## src/rtl/irq_ctrl.sv

```systemverilog
// Memory-mapped interrupt controller: latches, masks and prioritises NUM_SRC request
// lines into the CPU's 6-bit itr vector. Define IRQ_SYNC_EN to add a 2-flop input synchroniser.
module irq_ctrl #(
    parameter int unsigned NUM_SRC   = 6,
    parameter logic [31:0] BASE_ADDR = 32'h0000_7F20
) (
    input  logic               clk,
    input  logic               reset,
    input  logic [NUM_SRC-1:0] irq_src,
    input  logic [31:0]        addr,
    input  logic               we,
    input  logic [31:0]        wdata,
    output logic [31:0]        rdata,
    output logic               sel,
    output logic [5:0]         itr,
    output logic               irq_any
);

    localparam int unsigned ITR_W     = 6;
    localparam int unsigned ITR_N     = (NUM_SRC < ITR_W) ? NUM_SRC : ITR_W;
    localparam int unsigned WIN_BYTES = 20;

    localparam logic [2:0] REG_PEND = 3'd0;
    localparam logic [2:0] REG_MASK = 3'd1;
    localparam logic [2:0] REG_MODE = 3'd2;
    localparam logic [2:0] REG_ACK  = 3'd3;
    localparam logic [2:0] REG_EOI  = 3'd4;

    typedef enum logic [1:0] {
        S_IDLE = 2'd0,
        S_PEND = 2'd1,
        S_SERV = 2'd2
    } src_state_e;

    src_state_e         state_q [NUM_SRC];
    src_state_e         state_d [NUM_SRC];
    logic [NUM_SRC-1:0] repend_q, repend_d;
    logic [NUM_SRC-1:0] mask_q, mode_q, prev_q;
    logic [NUM_SRC-1:0] src_s, trig, pend_vec, act;
    logic [31:0]        off;
    logic [2:0]         reg_idx;
    logic [2:0]         wr_id;
    logic               wr_en, w1c_wr, mask_wr, mode_wr, ack_wr, eoi_wr;
    logic               ack_valid;
    logic [2:0]         ack_id;
    logic               unused_bits;

`ifdef IRQ_SYNC_EN
    logic [NUM_SRC-1:0] sync1_q, sync2_q;

    // Two-stage synchroniser for asynchronous request lines
    always_ff @(posedge clk or posedge reset) begin
        if (reset) begin
            sync1_q <= '0;
            sync2_q <= '0;
        end else begin
            sync1_q <= irq_src;
            sync2_q <= sync1_q;
        end
    end
    assign src_s = sync2_q;
`else
    assign src_s = irq_src;
`endif

    // Address window decode; low two address bits are ignored
    assign off     = addr - BASE_ADDR;
    assign sel     = (addr >= BASE_ADDR) && (off < 32'(WIN_BYTES));
    assign reg_idx = off[4:2];
    assign wr_id   = wdata[2:0];
    assign wr_en   = we & sel;
    assign w1c_wr  = wr_en && (reg_idx == REG_PEND);
    assign mask_wr = wr_en && (reg_idx == REG_MASK);
    assign mode_wr = wr_en && (reg_idx == REG_MODE);
    assign ack_wr  = wr_en && (reg_idx == REG_ACK);
    assign eoi_wr  = wr_en && (reg_idx == REG_EOI);

    assign unused_bits = ^wdata[31:NUM_SRC];

    // Level mode triggers on high; edge mode needs a 0->1 against prev
    assign trig = src_s & ~(mode_q & prev_q);

    always_ff @(posedge clk or posedge reset) begin
        if (reset) begin
            for (int i = 0; i < NUM_SRC; i++) begin
                state_q[i] <= S_IDLE;
            end
            repend_q <= '0;
            mask_q   <= '0;
            mode_q   <= '0;
            prev_q   <= '0;
        end else begin
            for (int i = 0; i < NUM_SRC; i++) begin
                state_q[i] <= state_d[i];
            end
            repend_q <= repend_d;
            prev_q   <= src_s;
            if (mask_wr) mask_q <= wdata[NUM_SRC-1:0];
            if (mode_wr) mode_q <= wdata[NUM_SRC-1:0];
        end
    end

    // Per-source IDLE/PEND/SERV next state with ACK/EOI handshake
    always_comb begin
        for (int i = 0; i < NUM_SRC; i++) begin
            state_d[i]  = state_q[i];
            repend_d[i] = repend_q[i];
            case (state_q[i])
                S_IDLE: begin
                    if (trig[i]) state_d[i] = S_PEND;
                end
                S_PEND: begin
                    if (ack_wr && (wr_id == 3'(i))) begin
                        state_d[i] = S_SERV;
                    end else if (w1c_wr && wdata[i] && !trig[i]) begin
                        state_d[i] = S_IDLE;
                    end
                end
                S_SERV: begin
                    if (eoi_wr && (wr_id == 3'(i))) begin
                        repend_d[i] = 1'b0;
                        state_d[i]  = (repend_q[i] || trig[i]) ? S_PEND : S_IDLE;
                    end else if (trig[i] && mode_q[i]) begin
                        repend_d[i] = 1'b1;
                    end
                end
                default: state_d[i] = S_IDLE;
            endcase
        end
    end

    // Pending vector, masked view and lowest-index priority pick
    always_comb begin
        pend_vec  = '0;
        ack_valid = 1'b0;
        ack_id    = 3'd0;
        for (int i = 0; i < NUM_SRC; i++) begin
            pend_vec[i] = (state_q[i] == S_PEND);
        end
        act = pend_vec & mask_q;
        for (int i = NUM_SRC - 1; i >= 0; i--) begin
            if (act[i]) begin
                ack_valid = 1'b1;
                ack_id    = 3'(i);
            end
        end
    end

    always_comb begin
        itr = '0;
        for (int i = 0; i < ITR_N; i++) begin
            itr[i] = act[i];
        end
    end

    assign irq_any = |itr;

    always_comb begin
        rdata = '0;
        if (sel) begin
            case (reg_idx)
                REG_PEND: rdata[NUM_SRC-1:0] = pend_vec;
                REG_MASK: rdata[NUM_SRC-1:0] = mask_q;
                REG_MODE: rdata[NUM_SRC-1:0] = mode_q;
                REG_ACK:  rdata = {ack_valid, 28'd0, ack_id};
                default:  rdata = '0;
            endcase
        end
    end

endmodule

```

## config.mk

```make
export PLATFORM = asap7
export DESIGN_NAME = irq_ctrl
export DESIGN_NICKNAME = d
export VERILOG_FILES = /design/src/rtl/irq_ctrl.sv
export SDC_FILE = /design/constraint.sdc
export NUM_CORES = 1
export LEC_CHECK = 0
export ABC_AREA = 0
export ABC_CLOCK_PERIOD_IN_PS = 670
export BUFFER_PORTS_ARGS = -buffer_cell BUFx2_ASAP7_75t_R
export CORE_ASPECT_RATIO = 0.8
export CORE_MARGIN = 1
export CORE_UTILIZATION = 35
export CORNER = TC
export CTS_CLUSTER_SIZE = 40
export DETAILED_ROUTE_END_ITERATION = 6
export GPL_ROUTABILITY_DRIVEN = 0
export PLACE_DENSITY_LB_ADDON = 0.08
export SLEW_MARGIN = 40
export SYNTH_ARGS = -nofsm -noshare
export SYNTH_HDL_FRONTEND = slang
export SYNTH_SLANG_ARGS = --single-unit
```

## constraint.sdc

```tcl
# times in ps, capacitances in fF
create_clock -name clk -period 670 [get_ports clk]
set_input_delay 67 -clock clk [delete_from_list [all_inputs] [get_ports clk]]
set_output_delay 67 -clock clk [all_outputs]
set_load 0.5 [all_outputs]
```

## asap7_excerpts/config.mk

```make
# Excerpt of asap7/config.mk
# The design's config.mk overrides what is set with ?=.
export DONT_USE_CELLS          = *x1p*_ASAP7* *xp*_ASAP7*
export DONT_USE_CELLS          += SDF* ICG*
export IO_PLACER_H             ?= M4
export IO_PLACER_V             ?= M5
export PLACE_DENSITY ?= 0.60
export MIN_ROUTING_LAYER       ?= M2
export MIN_CLK_ROUTING_LAYER   ?= M4
export MAX_ROUTING_LAYER       ?= M7
```

## asap7_excerpts/tech.lef

```lef
# Excerpt of asap7/lef/asap7_tech_1x_201209.lef
LAYER M2
  TYPE ROUTING ;
  DIRECTION HORIZONTAL ;
  WIDTH 0.018 ;
  PITCH 0.045 0.036 ;
END M2
LAYER M3
  TYPE ROUTING ;
  DIRECTION VERTICAL ;
  PITCH 0.036 ;
  WIDTH 0.018 ;
END M3
LAYER M4
  TYPE ROUTING ;
  DIRECTION HORIZONTAL ;
  PITCH 0.048 ;
  WIDTH 0.024 ;
END M4
LAYER M5
  TYPE ROUTING ;
  DIRECTION VERTICAL ;
  PITCH 0.048 ;
  WIDTH 0.024 ;
END M5
LAYER M6
  TYPE ROUTING ;
  DIRECTION HORIZONTAL ;
  PITCH 0.064 ;
  WIDTH 0.032 ;
END M6
LAYER M7
  TYPE ROUTING ;
  DIRECTION VERTICAL ;
  PITCH 0.064 ;
  WIDTH 0.032 ;
  TYPE ROUTING ;
  DIRECTION VERTICAL ;
END M7
# Excerpt of asap7/lef/asap7sc7p5t_28_R_1x_220121a.lef
SITE asap7sc7p5t
  CLASS CORE ;
  SIZE 0.054 BY 0.270 ;
END asap7sc7p5t
```

## asap7_excerpts/setRC.tcl

```tcl
# Excerpt of asap7/setRC.tcl
# Resistance in kohm and capacitance in fF, per um of wire. Final timing uses extracted values instead.
set_layer_rc -layer M2 -resistance 4.62311E-02 -capacitance 1.84542E-01
set_layer_rc -layer M3 -resistance 3.63251E-02 -capacitance 1.53955E-01
set_layer_rc -layer M4 -resistance 2.03083E-02 -capacitance 1.89434E-01
set_layer_rc -layer M5 -resistance 1.93005E-02 -capacitance 1.71593E-01
set_layer_rc -layer M6 -resistance 1.18619E-02 -capacitance 1.76146E-01
set_layer_rc -layer M7 -resistance 1.25311E-02 -capacitance 1.47030E-01
set_wire_rc -signal -resistance 3.23151E-02 -capacitance 1.73323E-01
set_wire_rc -clock -resistance 5.13971E-02 -capacitance 1.44549E-01
```

## asap7_excerpts/cells.lib

```liberty
/* An excerpt, not the whole library; the values are those that the flow read. Cells: for some kinds
   of gate, the type with the most total area after synthesis of run 1. Some cells of the worst
   setup path after layout of run 1 are included. Some of that path's arcs have their delay table,
   with only the index points near the path's slews and loads. Of an arc's conditions, only those
   that set its delay on the path are kept. Further tables are examples, with their first few index
   points only. Units and nominal conditions, the same in each file, are given once. Everything else
   is left out. */
/* asap7/lib/NLDM/asap7sc7p5t_AO_RVT_TT_nldm_211120.lib.gz */
library (asap7sc7p5t_AO_RVT_TT_nldm_211120) {
  delay_model : table_lookup;
  capacitive_load_unit (1,ff);
  leakage_power_unit : "1pW";
  time_unit : "1ps";
  voltage_unit : "1V";
  nom_temperature : 25;
  nom_voltage : 0.7;
  operating_conditions (PVT_0P7V_25C) {
    process : 1;
    temperature : 25;
    voltage : 0.7;
  }
  lu_table_template (delay_template_7x7_x1) {
    variable_1 : input_net_transition;
    variable_2 : total_output_net_capacitance;
  }
  cell (AO31x2_ASAP7_75t_R) {
    area : 0.23328;
    pin (Y) {
      direction : output;
      function : "(A1 * A2 * A3) + (B)";
      timing () {
        related_pin : "B";
        timing_sense : positive_unate;
        timing_type : combinational;
        when : "(A1 * A2 * !A3)";
        cell_fall (delay_template_7x7_x1) {
          index_1 ("10, 20, 40, 80");
          index_2 ("2.88, 5.76");
          values ( \
            "24.3222, 29.609", \
            "27.5614, 32.8447", \
            "33.1622, 38.4905", \
            "40.4915, 45.8532" \
          );
        }
      }
    }
    pin (A1) {
      direction : input;
      capacitance : 1.10756;
    }
    pin (A2) {
      direction : input;
      capacitance : 1.03094;
    }
    pin (A3) {
      direction : input;
      capacitance : 1.02065;
    }
    pin (B) {
      direction : input;
      capacitance : 0.911775;
    }
  }
}
/* asap7/lib/NLDM/asap7sc7p5t_INVBUF_RVT_TT_nldm_220122.lib.gz */
library (asap7sc7p5t_INVBUF_RVT_TT_nldm_211120) {
  cell (BUFx2_ASAP7_75t_R) {
    area : 0.0729;
    leakage_power () {
      value : 136.426;
    }
    pin (Y) {
      direction : output;
      function : "A";
    }
    pin (A) {
      direction : input;
      capacitance : 0.534279;
    }
  }
}
/* asap7/lib/NLDM/asap7sc7p5t_OA_RVT_TT_nldm_211120.lib.gz */
library (asap7sc7p5t_OA_RVT_TT_nldm_211120) {
  lu_table_template (delay_template_7x7_x1) {
    variable_1 : input_net_transition;
    variable_2 : total_output_net_capacitance;
  }
  power_lut_template (power_template_7x7_x1) {
    variable_1 : input_transition_time;
    variable_2 : total_output_net_capacitance;
  }
  cell (OA211x2_ASAP7_75t_R) {
    area : 0.11664;
    pin (Y) {
      direction : output;
      function : "(A1 * B * C) + (A2 * B * C)";
      timing () {
        related_pin : "C";
        timing_sense : positive_unate;
        timing_type : combinational;
        when : "(A1 * !A2 * B)";
        cell_rise (delay_template_7x7_x1) {
          index_1 ("20, 40");
          index_2 ("1.44, 2.88, 5.76");
          values ( \
            "30.1584, 34.3029, 41.2192", \
            "33.4002, 37.5604, 44.5144" \
          );
        }
      }
    }
    pin (A1) {
      direction : input;
      capacitance : 0.488092;
    }
    pin (A2) {
      direction : input;
      capacitance : 0.516908;
    }
    pin (B) {
      direction : input;
      capacitance : 0.393812;
    }
    pin (C) {
      direction : input;
      capacitance : 0.404454;
    }
  }
  cell (OA21x2_ASAP7_75t_R) {
    area : 0.10206;
    leakage_power () {
      value : 177.822;
    }
    pin (Y) {
      direction : output;
      function : "(A1 * B) + (A2 * B)";
      internal_power () {
        related_pin : "B";
        when : "(!A1 * A2)";
        rise_power (power_template_7x7_x1) {
          index_1 ("5, 10, 20");
          index_2 ("1.44, 2.88, 5.76");
          values ( \
            "0.171632, 0.179926, 0.188341", \
            "0.167973, 0.176017, 0.184647", \
            "0.163838, 0.167562, 0.176935" \
          );
        }
      }
    }
    pin (A1) {
      direction : input;
      capacitance : 0.554684;
    }
    pin (A2) {
      direction : input;
      capacitance : 0.584891;
    }
    pin (B) {
      direction : input;
      capacitance : 0.572654;
    }
  }
}
/* asap7/lib/NLDM/asap7sc7p5t_SEQ_RVT_TT_nldm_220123.lib */
library (asap7sc7p5t_SEQ_RVT_TT_nldm_220123) {
  power_lut_template (passive_power_template_7x1) {
    variable_1 : input_transition_time;
  }
  cell (DFFASRHQNx1_ASAP7_75t_R) {
    area : 0.37908;
    leakage_power () {
      value : 288.555;
    }
    pin (QN) {
      direction : output;
      function : "IQN";
    }
    pin (CLK) {
      direction : input;
      capacitance : 0.462899;
      internal_power () {
        when : "(!D * !RESETN * !SETN * !QN)";
        rise_power (passive_power_template_7x1) {
          index_1 ("5, 10");
          values ( \
            "0.267014, 0.264108" \
          );
        }
      }
    }
    pin (D) {
      direction : input;
      capacitance : 0.561679;
    }
    pin (RESETN) {
      direction : input;
      capacitance : 0.73979;
    }
    pin (SETN) {
      direction : input;
      capacitance : 1.07945;
    }
    ff (IQN,IQNN) {
      clear : "!SETN";
      clocked_on : "CLK";
      next_state : "!D";
      preset : "!RESETN";
    }
  }
}
/* asap7/lib/NLDM/asap7sc7p5t_SIMPLE_RVT_TT_nldm_211120.lib.gz */
library (asap7sc7p5t_SIMPLE_RVT_TT_nldm_211120) {
  lu_table_template (delay_template_7x7_x1) {
    variable_1 : input_net_transition;
    variable_2 : total_output_net_capacitance;
  }
  cell (OR4x1_ASAP7_75t_R) {
    area : 0.10206;
    pin (Y) {
      direction : output;
      function : "(A) + (B) + (C) + (D)";
      timing () {
        related_pin : "D";
        timing_sense : positive_unate;
        timing_type : combinational;
        cell_fall (delay_template_7x7_x1) {
          index_1 ("5, 10, 20, 40");
          index_2 ("1.44, 2.88, 5.76");
          values ( \
            "40.7448, 47.3437, 58.3922", \
            "41.7428, 48.3407, 59.393", \
            "43.6281, 50.2253, 61.2706", \
            "47.0284, 53.5922, 64.6341" \
          );
        }
      }
    }
    pin (A) {
      direction : input;
      capacitance : 0.596175;
    }
    pin (B) {
      direction : input;
      capacitance : 0.551855;
    }
    pin (C) {
      direction : input;
      capacitance : 0.547777;
    }
    pin (D) {
      direction : input;
      capacitance : 0.567232;
    }
  }
  cell (XOR2x2_ASAP7_75t_R) {
    area : 0.16038;
    pin (Y) {
      direction : output;
      function : "(A * !B) + (!A * B)";
      timing () {
        related_pin : "B";
        timing_sense : negative_unate;
        timing_type : combinational;
        when : "A";
        cell_rise (delay_template_7x7_x1) {
          index_1 ("10, 20");
          index_2 ("1.44, 2.88, 5.76");
          values ( \
            "34.2749, 38.0655, 44.5554", \
            "37.7394, 41.5295, 48.0387" \
          );
        }
      }
    }
    pin (A) {
      direction : input;
      capacitance : 0.920837;
    }
    pin (B) {
      direction : input;
      capacitance : 0.972031;
    }
  }
}
```

[The excerpt's cells in the synthesized netlist of run 1]
Cells by type
  DFFASRHQNx1: count 36, area of all instances 13.647 um^2
  OA21x2: count 24, area of all instances 2.449 um^2
  BUFx2: count 30, area of all instances 2.187 um^2
  OR4x1: count 17, area of all instances 1.735 um^2
  OA211x2: count 6, area of all instances 0.700 um^2
  XOR2x2: count 3, area of all instances 0.481 um^2
  AO31x2: count 1, area of all instances 0.233 um^2
  other types (28): count 228, area of all instances 20.587 um^2
  total: count 345, area of all instances 42.020 um^2

[Cell delays on the worst setup path of the routed design of run 1]
Extracted parasitics: loads include the wires, and delays are computed at the effective capacitance, not at the whole load.
Start of the path
  path kind: input port to output port
  arrival at the input port: 67.0 ps
Arc by arc
  BUFx2: arc A->Y, edge in and out fall->fall, wire delay to the input 0.0 ps, input transition 0.1 ps, fanout 3, output load 2.06 fF, cell delay 18.1 ps, output arrival 85.1 ps
  OR4x1: arc D->Y, edge in and out fall->fall, wire delay to the input 0.1 ps, input transition 11.9 ps, fanout 2, output load 2.08 fF, cell delay 44.9 ps, output arrival 130.1 ps
  AO31x2: arc B->Y, edge in and out fall->fall, wire delay to the input 0.2 ps, input transition 24.1 ps, fanout 6, output load 4.93 fF, cell delay 32.2 ps, output arrival 162.6 ps
  OR4x1: arc B->Y, edge in and out fall->fall, wire delay to the input 0.6 ps, input transition 22.1 ps, fanout 1, output load 1.07 fF, cell delay 40.0 ps, output arrival 203.1 ps
  XOR2x2: arc B->Y, edge in and out fall->rise, wire delay to the input 0.1 ps, input transition 16.5 ps, fanout 1, output load 1.12 fF, cell delay 35.7 ps, output arrival 238.8 ps
  AND5x2: arc C->Y, edge in and out rise->rise, wire delay to the input 0.1 ps, input transition 11.1 ps, fanout 7, output load 5.65 fF, cell delay 48.7 ps, output arrival 287.6 ps
  OA211x2: arc C->Y, edge in and out rise->rise, wire delay to the input 0.8 ps, input transition 36.1 ps, fanout 1, output load 1.09 fF, cell delay 31.7 ps, output arrival 320.2 ps
  BUFx2: arc A->Y, edge in and out rise->rise, wire delay to the input 0.1 ps, input transition 13.5 ps, fanout 1, output load 0.63 fF, cell delay 18.2 ps, output arrival 338.5 ps
At the end point
  data arrival time: 338.5 ps
  data required time: 603.0 ps
  setup slack: 264.5 ps

==> metrics.yaml, run 1 <==
clock_network:
  cts_sinks: 36
  numCtsBuffers: 5
  cts_buffer_depth: 2
  clkTransAtPathRegs_ps: 22
  cts_root_buf: "BUFx4"
  clk_latency_ps: 56
  cts_setup_buffers: 0
  cts_resized: 0
  htree_levels: 2
  postCtsHoldBufs: 0
  cts_tree: "done"
pwr:
  cellPowerDensity_nw_per_um2: 2230
  p_total_w: 0.000110
  leakage_nw: 37.7
  vdd_drop_max_mv: 0.624
detailed_routing:
  vias: 3567
  routedWlPerCell_um: 2.19
  drcViolationCount: 0
  dr.pass1.iters: 2
  viasPerCell: 6.98
  ant_nets: 0
  drtIter0Drc: 49
  wirelength_um: 1120
critical_path:
  cp.arrival_ps: 339
  critPathMaxStageDelay_ps: 49
  crit_chain: "BUFx2, OR4x1, AO31x2, OR4x1, XOR2x2, AND5x2, OA211x2, BUFx2"
  critPathSlowestCell: "AND5x2"
  cp-start-kind: "primary input"
  r2r-start: "mode_q[1]$_DFFE_PP0P_"
  worstSetupStartpoint: "addr[18]"
  ff2ff_path_depth: 5
  worstSetupPathType: "in -> out"
  end_kind: "output port"
  path_max_fanout: 7
  critPathRequiredTime_ps: 603
run:
  cap_violations: 0
status:
  status: "complete, no violations"
grt:
  grt_max_degree: 37
  grt_pass1_vias: 3423
  grt_pass1_wl_um: 1710
  grt_use_total: 0.0816
  globalRouteOverflowTotal: 0
layout:
  area_growth_pct: 17.5
  nNetsFinal: 511
  drive_gt1_frac: 0.294
  num_antenna_cells: 0
  final_area_um2: 49.4
timing:
  period_share: 0.605
  period_needed_ps: 406
  fmaxAchievable_ghz: 2.47
  tns_ps: 0
  tightest_slew_ps: 122
  setup_viol: 0
  skew_ps: 2.50
  rsz0062_at_grt: "false"
  slew_violations: 0
  hold_viol: 0
  relSlewSlack: 0.618
die:
  die_w_um: 14.3
  dieArea_um2: 168
  initial_utilization: 0.354
  dieHeight_um: 11.8
  rows: 36
  coreArea_um2: 119
  ioPinCount: 113
yosys:
  synth.avg_cell_area_um2: 0.122
  synth_seq_area_share: 0.325
  synthDistinctLibCells: 35
  yosysWarnings: 1
  synth_seq_cells: 36
  synthAdderAreaFrac: 0
  synthArstFlopShare: 1.00
  synth_cells: 345
  synth_comb_area_leader: "simple AND/OR/NAND/NOR gates"
  synthSimpleGateAreaFrac: 0.301
  synthFlopType: "DFFASRHQNx1"
  synth_area_um2: 42.0
  synth-compound-area-share: 0.239
  synth_xor_area_frac: 0.0229
min_path:
  hold_path_startpoint: "irq_src[5]"
  hold_path.class: "in -> reg"
  hold-path-cell-count: 1
place:
  placed_cell_area_um2: 48.5
  portBuffers: 59
  dp_hpwl_um: 859
[registers in the layout (all words and copies together) (netlist names)]
signal,cells
mode_q,6
mask_q,6
repend_q,6
state_q,12
prev_q,6
[stage by stage]
step | setup WS, ps | cells | hold slack, ps | util
5_1_grt | 256 | 511 | 9.10 | 0.416
3_5_place_dp | 265 | 503 | 62.0 | 0.409
6_report | 264 | 511 | 11.4 | 0.416
2_1_floorplan | 316 | 404 | 56.6 | -
4_1_cts | 264 | 511 | 11.3 | 0.416
3_3_place_gp | 263 | 503 | 61.5 | 0.409
[cells by family (layout without fill, tap and decap cells)]
logic type,Yosys count,count (layout)
xor gates and xnor gates,6,6
other,2,61
DFF,36,36
and+or+nand+nor,133,133
AOI/OAI and AO/OA,88,88
buffers and inverters,80,115
[power by group]
group          leakage, nW  switching, W  internal [W]
Clock                0.972     0.0000213     0.0000214
Combinational         30.4     0.0000133    0.00000853
Sequential            6.30   0.000000281     0.0000455
[routing by layer]
layer / GRT usage / wire length [µm] / vias to the layer above
M3: 0.152 / 495 / 214
M5: 0.0282 / 57 / 2
M7: 0 / 0 / -
M1: - / - / 1336
M2: 0.196 / 478 / 1952
M4: 0.0244 / 88 / 63
M6: 0 / 0 / 0
[cell usage after synthesis (all sizes together), types with 6 or more instances]
library cell  count  area share
INV              47       0.049
DFFASRHQN        36        0.32
BUF              33       0.061
OR3              25       0.052
AND3             24       0.050
OA21             24       0.058
NAND2            22       0.046
AO21             18       0.037
OR4              17       0.041
AND4             14       0.034
AOI21            13       0.036
OAI21            12       0.033
OR2               9       0.019
NOR2              7       0.015
OA211             6       0.017
[cells in the final DEF, fill, tap and decap left out, types with 3 or more instances in the layout]
cell type / n
AO32x1: 3
TIELOx1: 25
NOR2x1: 7
AND5x1: 3
DFFASRHQNx1: 36
BUFx2: 61
AND4x1: 13
OAI21x1: 12
TIEHIx1: 36
OR5x1: 4
INVx1: 47
AND2x2: 5
NAND2x1: 22
AOI21x1: 13
OA21x2: 24
BUFx4: 5
OA222x2: 4
OR2x2: 9
AO21x1: 18
OR4x1: 17
OA211x2: 6
AND3x1: 24
XOR2x2: 3
OR3x1: 25
XNOR2x2: 3
[critical path, delay by kind of cell]
kind,cells,cell delay (ps)
AOI/OAI and AO/OA,2,64
xor gates and xnor gates,1,36
buffers and inverters,2,36
and+or+nand+nor,3,134
[cell type report]
cell class              count  area (µm²)
tie cells                  61        2.67
well taps                  72        2.10
fillers                   702        69.3
flip-flops and latches     36        13.6
repair buffers             60        4.39
inverters                  47        2.06
multi-input cells         227        23.7
clock buffers               8       0.831
[path summary, 6_finish.rpt]
path,end,slack [ps]
min in group asynchronous,repend_q[2]$_DFFE_PP0P_,46
hold reg to reg,repend_q[4]$_DFFE_PP0P_,61
hold / removal,prev_q[5]$_DFF_PP0_,11
setup reg to reg,state_q[8]$_DFFE_PP0P_,462
max in group asynchronous,state_q[8]$_DFFE_PP0P_,589
setup / recovery,rdata[2],264
Note: power is estimated with default switching activity, not from simulation.
==> run 2: changes to the inputs <==
Settings changed: ABC_CLOCK_PERIOD_IN_PS 670 to 380.
Clock period 670 ps to 380 ps, I/O delays scaled along.
==> metrics.yaml, run 2 (synthesis gave the netlist of run 1 again) <==
clock_network:
  clk_latency_ps: 56  # about the same
  htree_levels: 2  # unchanged
  cts_buffer_depth: 2  # unchanged
  clkTransAtPathRegs_ps: 22  # about the same
  cts_root_buf: "BUFx4"  # unchanged
  numCtsBuffers: 5  # unchanged
  cts_tree: "done"  # unchanged
  cts_sinks: 36  # unchanged
die:
  rows: 36  # unchanged
  initial_utilization: 0.354  # unchanged
  dieArea_um2: 168  # unchanged
  dieHeight_um: 11.8  # unchanged
  ioPinCount: 113  # unchanged
  coreArea_um2: 119  # unchanged
  die_w_um: 14.3  # unchanged
detailed_routing:
  drcViolationCount: 0  # unchanged
  drtIter0Drc: 57  # was 49
  dr.pass1.iters: 3  # was 2
  wirelength_um: 1110  # was 1120 µm
  viasPerCell: 6.75  # was 6.98
  ant_nets: 0  # unchanged
  wl_m4_um: 77  # was 88 µm
  vias: 3566  # was 3567
  dr_wl_m3_um: 501  # was 495 µm
  drt-m2-wl_um: 469  # was 478 µm
  routedWlPerCell_um: 2.10  # was 2.19 µm
timing:
  hold_viol: 0  # unchanged
  period_needed_ps: 357
  relSlewSlack: 0.641  # was 0.618
  tightest_slew_ps: 115  # was 122 ps
  period_share: 0.940
  fmaxAchievable_ghz: 2.80
  setup_viol: 0  # unchanged
  skew_ps: 2.62  # was 2.50 ps
  slew_violations: 0  # unchanged
  rsz0062_at_grt: "false"  # unchanged
  tns_ps: 0  # unchanged
  setup_ws_ps: 22.7  # was 264 ps
place:
  place_ws_ps: 32.3  # was 265 ps
  dp_hpwl_um: 864  # was 859 µm
  placedCellCount: 508  # was 503
  portBuffers: 59  # unchanged
pwr:
  p_total_w: 0.000196  # was 0.000110 W
  cellPowerDensity_nw_per_um2: 3880  # was 2230 nW/µm²
  vdd_drop_max_mv: 1.56  # was 0.624 mV
  leakage_nw: 39.3  # was 37.7 nW
layout:
  area_growth_pct: 20.6  # was 17.5%
  num_antenna_cells: 0  # unchanged
  nNetsFinal: 528  # was 511
  layout_common_cells: "BUFx2, INVx1, DFFASRHQNx1, TIEHIx1"  # unchanged
  drive_gt1_frac: 0.320  # was 0.294
  stdcell_count: 528  # was 511
  largest_reg_flops: 12  # unchanged
  layout_commonest_cell: "BUFx2"  # unchanged
  regMostFlops: "state_q"  # unchanged
critical_path:
  critPathMaxStageDelay_ps: 74  # was 49 ps
  end_kind: "output port"  # unchanged
  crit_top_cell: "INVx1"
  path_max_fanout: 5  # was 7
  worstSetupPathType: "reg -> out"  # was in -> out
  critPathRequiredTime_ps: 342  # was 603 ps
  cp-start-kind: "register"  # was primary input
  critPathSlowestCell: "DFFASRHQNx1"  # was AND5x2
  crit_chain: "INVx1, OR3x1, OA21x2, INVx1, OR5x1, AND3x1, BUFx2"  # was BUFx2, OR4x1, AO31x2, OR4x1, XOR2x2, AND5x2, OA211x2, BUFx2
  cp.arrival_ps: 319  # was 339 ps
  critPathTopFamily: "simple AND/OR/NAND/NOR gates"  # unchanged
  path_buf_inv: 3  # was 2
grt:
  grt_pass1_vias: 3530  # was 3423
  grt_use_total: 0.0806  # was 0.0816
  globalRouteOverflowTotal: 0  # unchanged
  grt_max_degree: 37  # unchanged
  grt_pass1_wl_um: 1720  # was 1710 µm
run:
  cap_violations: 0  # unchanged
status:
  status: "complete, no violations"  # unchanged
min_path:
  hold_path.class: "in -> reg"  # unchanged
==> run 2: worst paths after layout <==
check                      cells after the start                    start                 endpoint  slack, ps
min in group asynchronous                      3                    reset      prev_q[2]$_DFF_PP0_         17
max reg2reg                                    5    mode_q[1]$_DFFE_PP0P_   state_q[8]$_DFFE_PP0P_        169
max                                            7   state_q[5]$_DFFE_PP0P_                rdata[31]         23
max in group asynchronous                      3                    reset    mode_q[3]$_DFFE_PP0P_        331
min                                            2                 wdata[5]    mode_q[5]$_DFFE_PP0P_          7
min reg2reg                                    1  repend_q[5]$_DFFE_PP0P_  repend_q[5]$_DFFE_PP0P_         61
==> run 2: worst reg2reg max path: stages, from the launching register on <==
cell and delay, ps:
DFFASRHQNx1 81, OAI21x1 35, OAI21x1 15, OA211x2 37
OA21x2 18, AO21x1 22
==> run 2: area by class of cell <==
type / instances / area (µm²)
fill: 673 / 68.0
multi-input combinational: 227 / 23.7
sequential: 36 / 13.6
timing repair buffer: 77 / 5.70
tie: 61 / 2.67
tap: 72 / 2.10
inverter: 47 / 2.06
clock buffer: 8 / 0.831
==> run 2: what timing repair did <==
action | in CTS | in global routing
endpoints found under the hold margin | 6 | 4
endpoints found under the setup margin | 0 | 0
setup buffers | 0 | 0
hold buffers | 8 | 4
resized for setup | 0 | 0
==> run 2: metal layers <==
| metal | track usage | part of all wire |
|---|---|---|
| M3 | 0.156 | 0.45 |
| M4 | 0.0228 | 0.070 |
| M5 | 0.0269 | 0.052 |
| M7 | 0 | 0 |
| M2 | 0.188 | 0.42 |
| M6 | 0 | 0 |
==> run 2: per-stage QoR <==
| stage | cell area (µm²) | hold WS, ps | util |
|---|---|---|---|
| finish | 50.7 | 6.60 | 0.427 |
| global route | 50.7 | 4.61 | 0.427 |
| CTS | 50.4 | 0.186 | 0.425 |
| detailed placement | 49.0 | 45.7 | 0.413 |
| global placement | 49.0 | 45.7 | 0.413 |
| floorplan | 44.6 | 27.6 | - |
==> run 2: where the power goes <==
| group | switching [W] | internal [W] |
|---|---|---|
| combinational | 0.0000239 | 0.0000170 |
| sequential | 0.000000506 | 0.0000801 |
| clock | 0.0000371 | 0.0000377 |
==> run 3: changes to the inputs <==
Settings changed: ABC_AREA 0 to 1, CTS_BUF_LIST from default to BUFx8_ASAP7_75t_R.
==> metrics.yaml, run 3 <==
layout:
  regMostFlops: "state_q"  # unchanged
  nNetsFinal: 611  # was 528
  post-route-util: 0.419  # was 0.427
  largest_reg_flops: 12  # unchanged
  drive_gt1_frac: 0.243  # was 0.320
  layout_commonest_cell: "INVx1"  # was BUFx2
  num_antenna_cells: 0  # unchanged
  filler_cell_count: 774  # was 673
  area_growth_pct: 17.4  # was 20.6%
  layout_common_cells: "INVx1, BUFx2, NOR2x1"  # was BUFx2, INVx1, DFFASRHQNx1, TIEHIx1
critical_path:
  path_max_fanout: 6  # was 5
  cp.arrival_ps: 319  # about the same
  end_kind: "output port"  # unchanged
  critPathTopFamily: "simple AND/OR/NAND/NOR gates"  # unchanged
  cp-start-kind: "primary input"  # was register
  critPathMaxStageDelay_ps: 35  # was 74 ps
  critPathRequiredTime_ps: 342  # about the same
  worstSetupPathType: "in -> out"  # was reg -> out
  crit_top_cell: "NOR2x1"  # was INVx1
  critPathSlowestCell: "NOR2x1"  # was DFFASRHQNx1
  path_buf_inv: 2  # was 3
  crit_chain: "BUFx2, NOR2x1, NAND2x1, NOR2x1, OAI21x1, NOR2x1, NAND2x2, NAND2x2, NAND3x2, NOR2x1, AND2x2, BUFx2"  # was INVx1, OR3x1, OA21x2, INVx1, OR5x1, AND3x1, BUFx2
clock_network:
  clk_latency_ps: 48  # was 56 ps
  numCtsBuffers: 5  # unchanged
  cts_setup_buffers: 0  # unchanged
  htree_levels: 2  # unchanged
  cts_sinks: 36  # unchanged
  cts_resized: 0  # unchanged
  cts_buffer_depth: 2  # unchanged
  cts_root_buf: "BUFx8"  # was BUFx4
  clkTransAtPathRegs_ps: 16  # was 22 ps
  cts_tree: "done"  # unchanged
yosys:
  yosysWarnings: 1  # unchanged
  synth_most_common_cell: "INVx1"  # unchanged
  synthArstFlopShare: 1.00  # unchanged
  synth_cells: 434  # was 345
  synth_seq_area_share: 0.273  # was 0.325
  synthFlopType: "DFFASRHQNx1"  # unchanged
  synth.area.top_cells: "DFFASRHQNx1, NOR2x1, NAND2x1, INVx1, NOR3x1"  # was DFFASRHQNx1, OA21x2, BUFx2, OR3x1, AND3x1
  synth_top_cell_by_area: "DFFASRHQNx1"  # unchanged
  synth_seq_cells: 36  # unchanged
  synth_common_cells: "INVx1, NOR2x1, NAND2x1"  # was INVx1, DFFASRHQNx1, BUFx2
  synth.avg_cell_area_um2: 0.115  # was 0.122 µm²
  synthDistinctLibCells: 29  # was 35
  synth_top_area_frac: 0.273  # was 0.325
  synth_area_um2: 49.9  # was 42.0 µm²
grt:
  grt_max_degree: 22  # was 37
  m3_usage: 0.130  # was 0.156
  grtUsagem4: 0.0256  # was 0.0228
  grt.busiest_layer: "M2"  # unchanged
  globalRouteOverflowTotal: 0  # unchanged
  grtUsagem2: 0.182  # was 0.188
  grt_pass1_wl_um: 1780  # was 1720 µm
  grt_pass1_vias: 3695  # was 3530
  grt_use_total: 0.0729  # was 0.0806
timing:
  period_needed_ps: 357  # about the same
  skew_ps: 2.28  # was 2.62 ps
  slew_violations: 0  # unchanged
  period_share: 0.938  # was 0.940
  relSlewSlack: 0.489  # was 0.641
  tightest_slew_ps: 164  # was 115 ps
  whs_ps: 8.43  # was 6.60 ps
  rsz0062_at_grt: "false"  # unchanged
  setup_viol: 0  # unchanged
  hold_viol: 0  # unchanged
  fmaxAchievable_ghz: 2.80  # about the same
  tns_ps: 0  # unchanged
run:
  cap_violations: 0  # unchanged
place:
  portBuffers: 59  # unchanged
  dp_hpwl_um: 928  # was 864 µm
detailed_routing:
  ant_nets: 0  # unchanged
  wirelength_um: 1150  # was 1110 µm
  dr.pass1.iters: 4  # was 3
  routedWlPerCell_um: 1.87  # was 2.10 µm
  viasPerCell: 6.27  # was 6.75
  drcViolationCount: 0  # unchanged
  drtIter0Drc: 39  # was 57
  vias: 3869  # was 3566
min_path:
  hold_path.class: "in -> reg"  # unchanged
die:
  die_w_um: 15.4  # was 14.3 µm
  ioPinCount: 113  # unchanged
  coreArea_um2: 140  # was 119 µm²
  initial_utilization: 0.357  # was 0.354
  dieArea_um2: 195  # was 168 µm²
  dieHeight_um: 12.7  # was 11.8 µm
  rows: 39  # was 36
pwr:
  cellPowerDensity_nw_per_um2: 3930  # was 3880 nW/µm²
  leakage_nw: 42.9  # was 39.3 nW
  vdd_drop_max_mv: 1.46  # was 1.56 mV
status:
  status: "complete, no violations"  # unchanged
[run 3: cell types whose count changed after synthesis, sizes merged, moves of 15 or more]
cell	change
NOR3	+15
INV	+27
AND2	+15
NAND2	+18
OA21	-17
NOR2	+55
OR4	-17
[run 3: timing repair]
action,4_1_cts,5_1_grt
hold endpoints to repair,6,0
setup endpoints to repair,0,0
hold buffers,6,0
[run 3: area by class of cell]
class	instances	area, µm²	share of cell area
flip-flops and latches	36	13.6	0.233
tie cells	61	2.67	0.0455
multi-input cells	284	29.8	0.508
clock buffers	6	1.05	0.0179
repair buffers	76	5.82	0.0993
well taps	78	2.27	0.0388
clock inverters	2	0.117	0.00199
inverters	74	3.25	0.0555
[run 3: cells by family after synthesis]
family,Yosys count,share of synthesized area
other cells,2,0.00175
xor+xnor,7,0.0225
flops,36,0.273
buf+inv,112,0.129
compound gates,83,0.176
simple gates,194,0.398
[run 3: worst paths after layout]
| check | start | end | slack, ps | cells past startpoint |
|---|---|---|---|---|
| worst min-delay path | irq_src[5] | prev_q[5]$_DFF_PP0_ | 8 | 2 |
| worst max-delay path | addr[16] | rdata[1] | 23 | 12 |
| worst max register to register | state_q[5]$_DFFE_PP0P_ | state_q[5]$_DFFE_PP0P_ | 167 | 5 |
| min in group asynchronous | reset | repend_q[3]$_DFFE_PP0P_ | 21 | 2 |
| max in group asynchronous | reset | mask_q[4]$_DFFE_PP0P_ | 258 | 3 |
| worst min register to register | mask_q[4]$_DFFE_PP0P_ | mask_q[4]$_DFFE_PP0P_ | 73 | 2 |
[run 3: through the flow]
stage | power [W] | instances | instance area [µm²] | setup WS, ps
3_5_place_dp | 0.000134 | 603 | 57.0 | 11.4
5_1_grt | 0.000239 | 617 | 58.6 | 5.17
3_3_place_gp | 0.000134 | 603 | 57.0 | 14.0
6_report | 0.000230 | 617 | 58.6 | 23.4
2_1_floorplan | 0.000122 | 493 | 52.5 | 34.4
4_1_cts | 0.000232 | 617 | 58.6 | 20.2
[run 3: per-layer routing]
layer | part of all wire | routed length, µm | vias to the layer above
M2 | 0.44 | 508 | 2079
M4 | 0.075 | 86 | 74
M3 | 0.43 | 501 | 197
M5 | 0.049 | 57 | 2
M1 | - | - | 1517
M6 | 0 | 0 | 0
M7 | 0 | 0 | -
[run 3: report_power, final]
group | switching, W | total, W | internal [W] | leakage (nW)
sequential | 0.00000245 | 0.0000767 | 0.0000743 | 5.66
combinational | 0.0000361 | 0.0000570 | 0.0000209 | 35.8
clock | 0.0000415 | 0.0000964 | 0.0000549 | 1.53
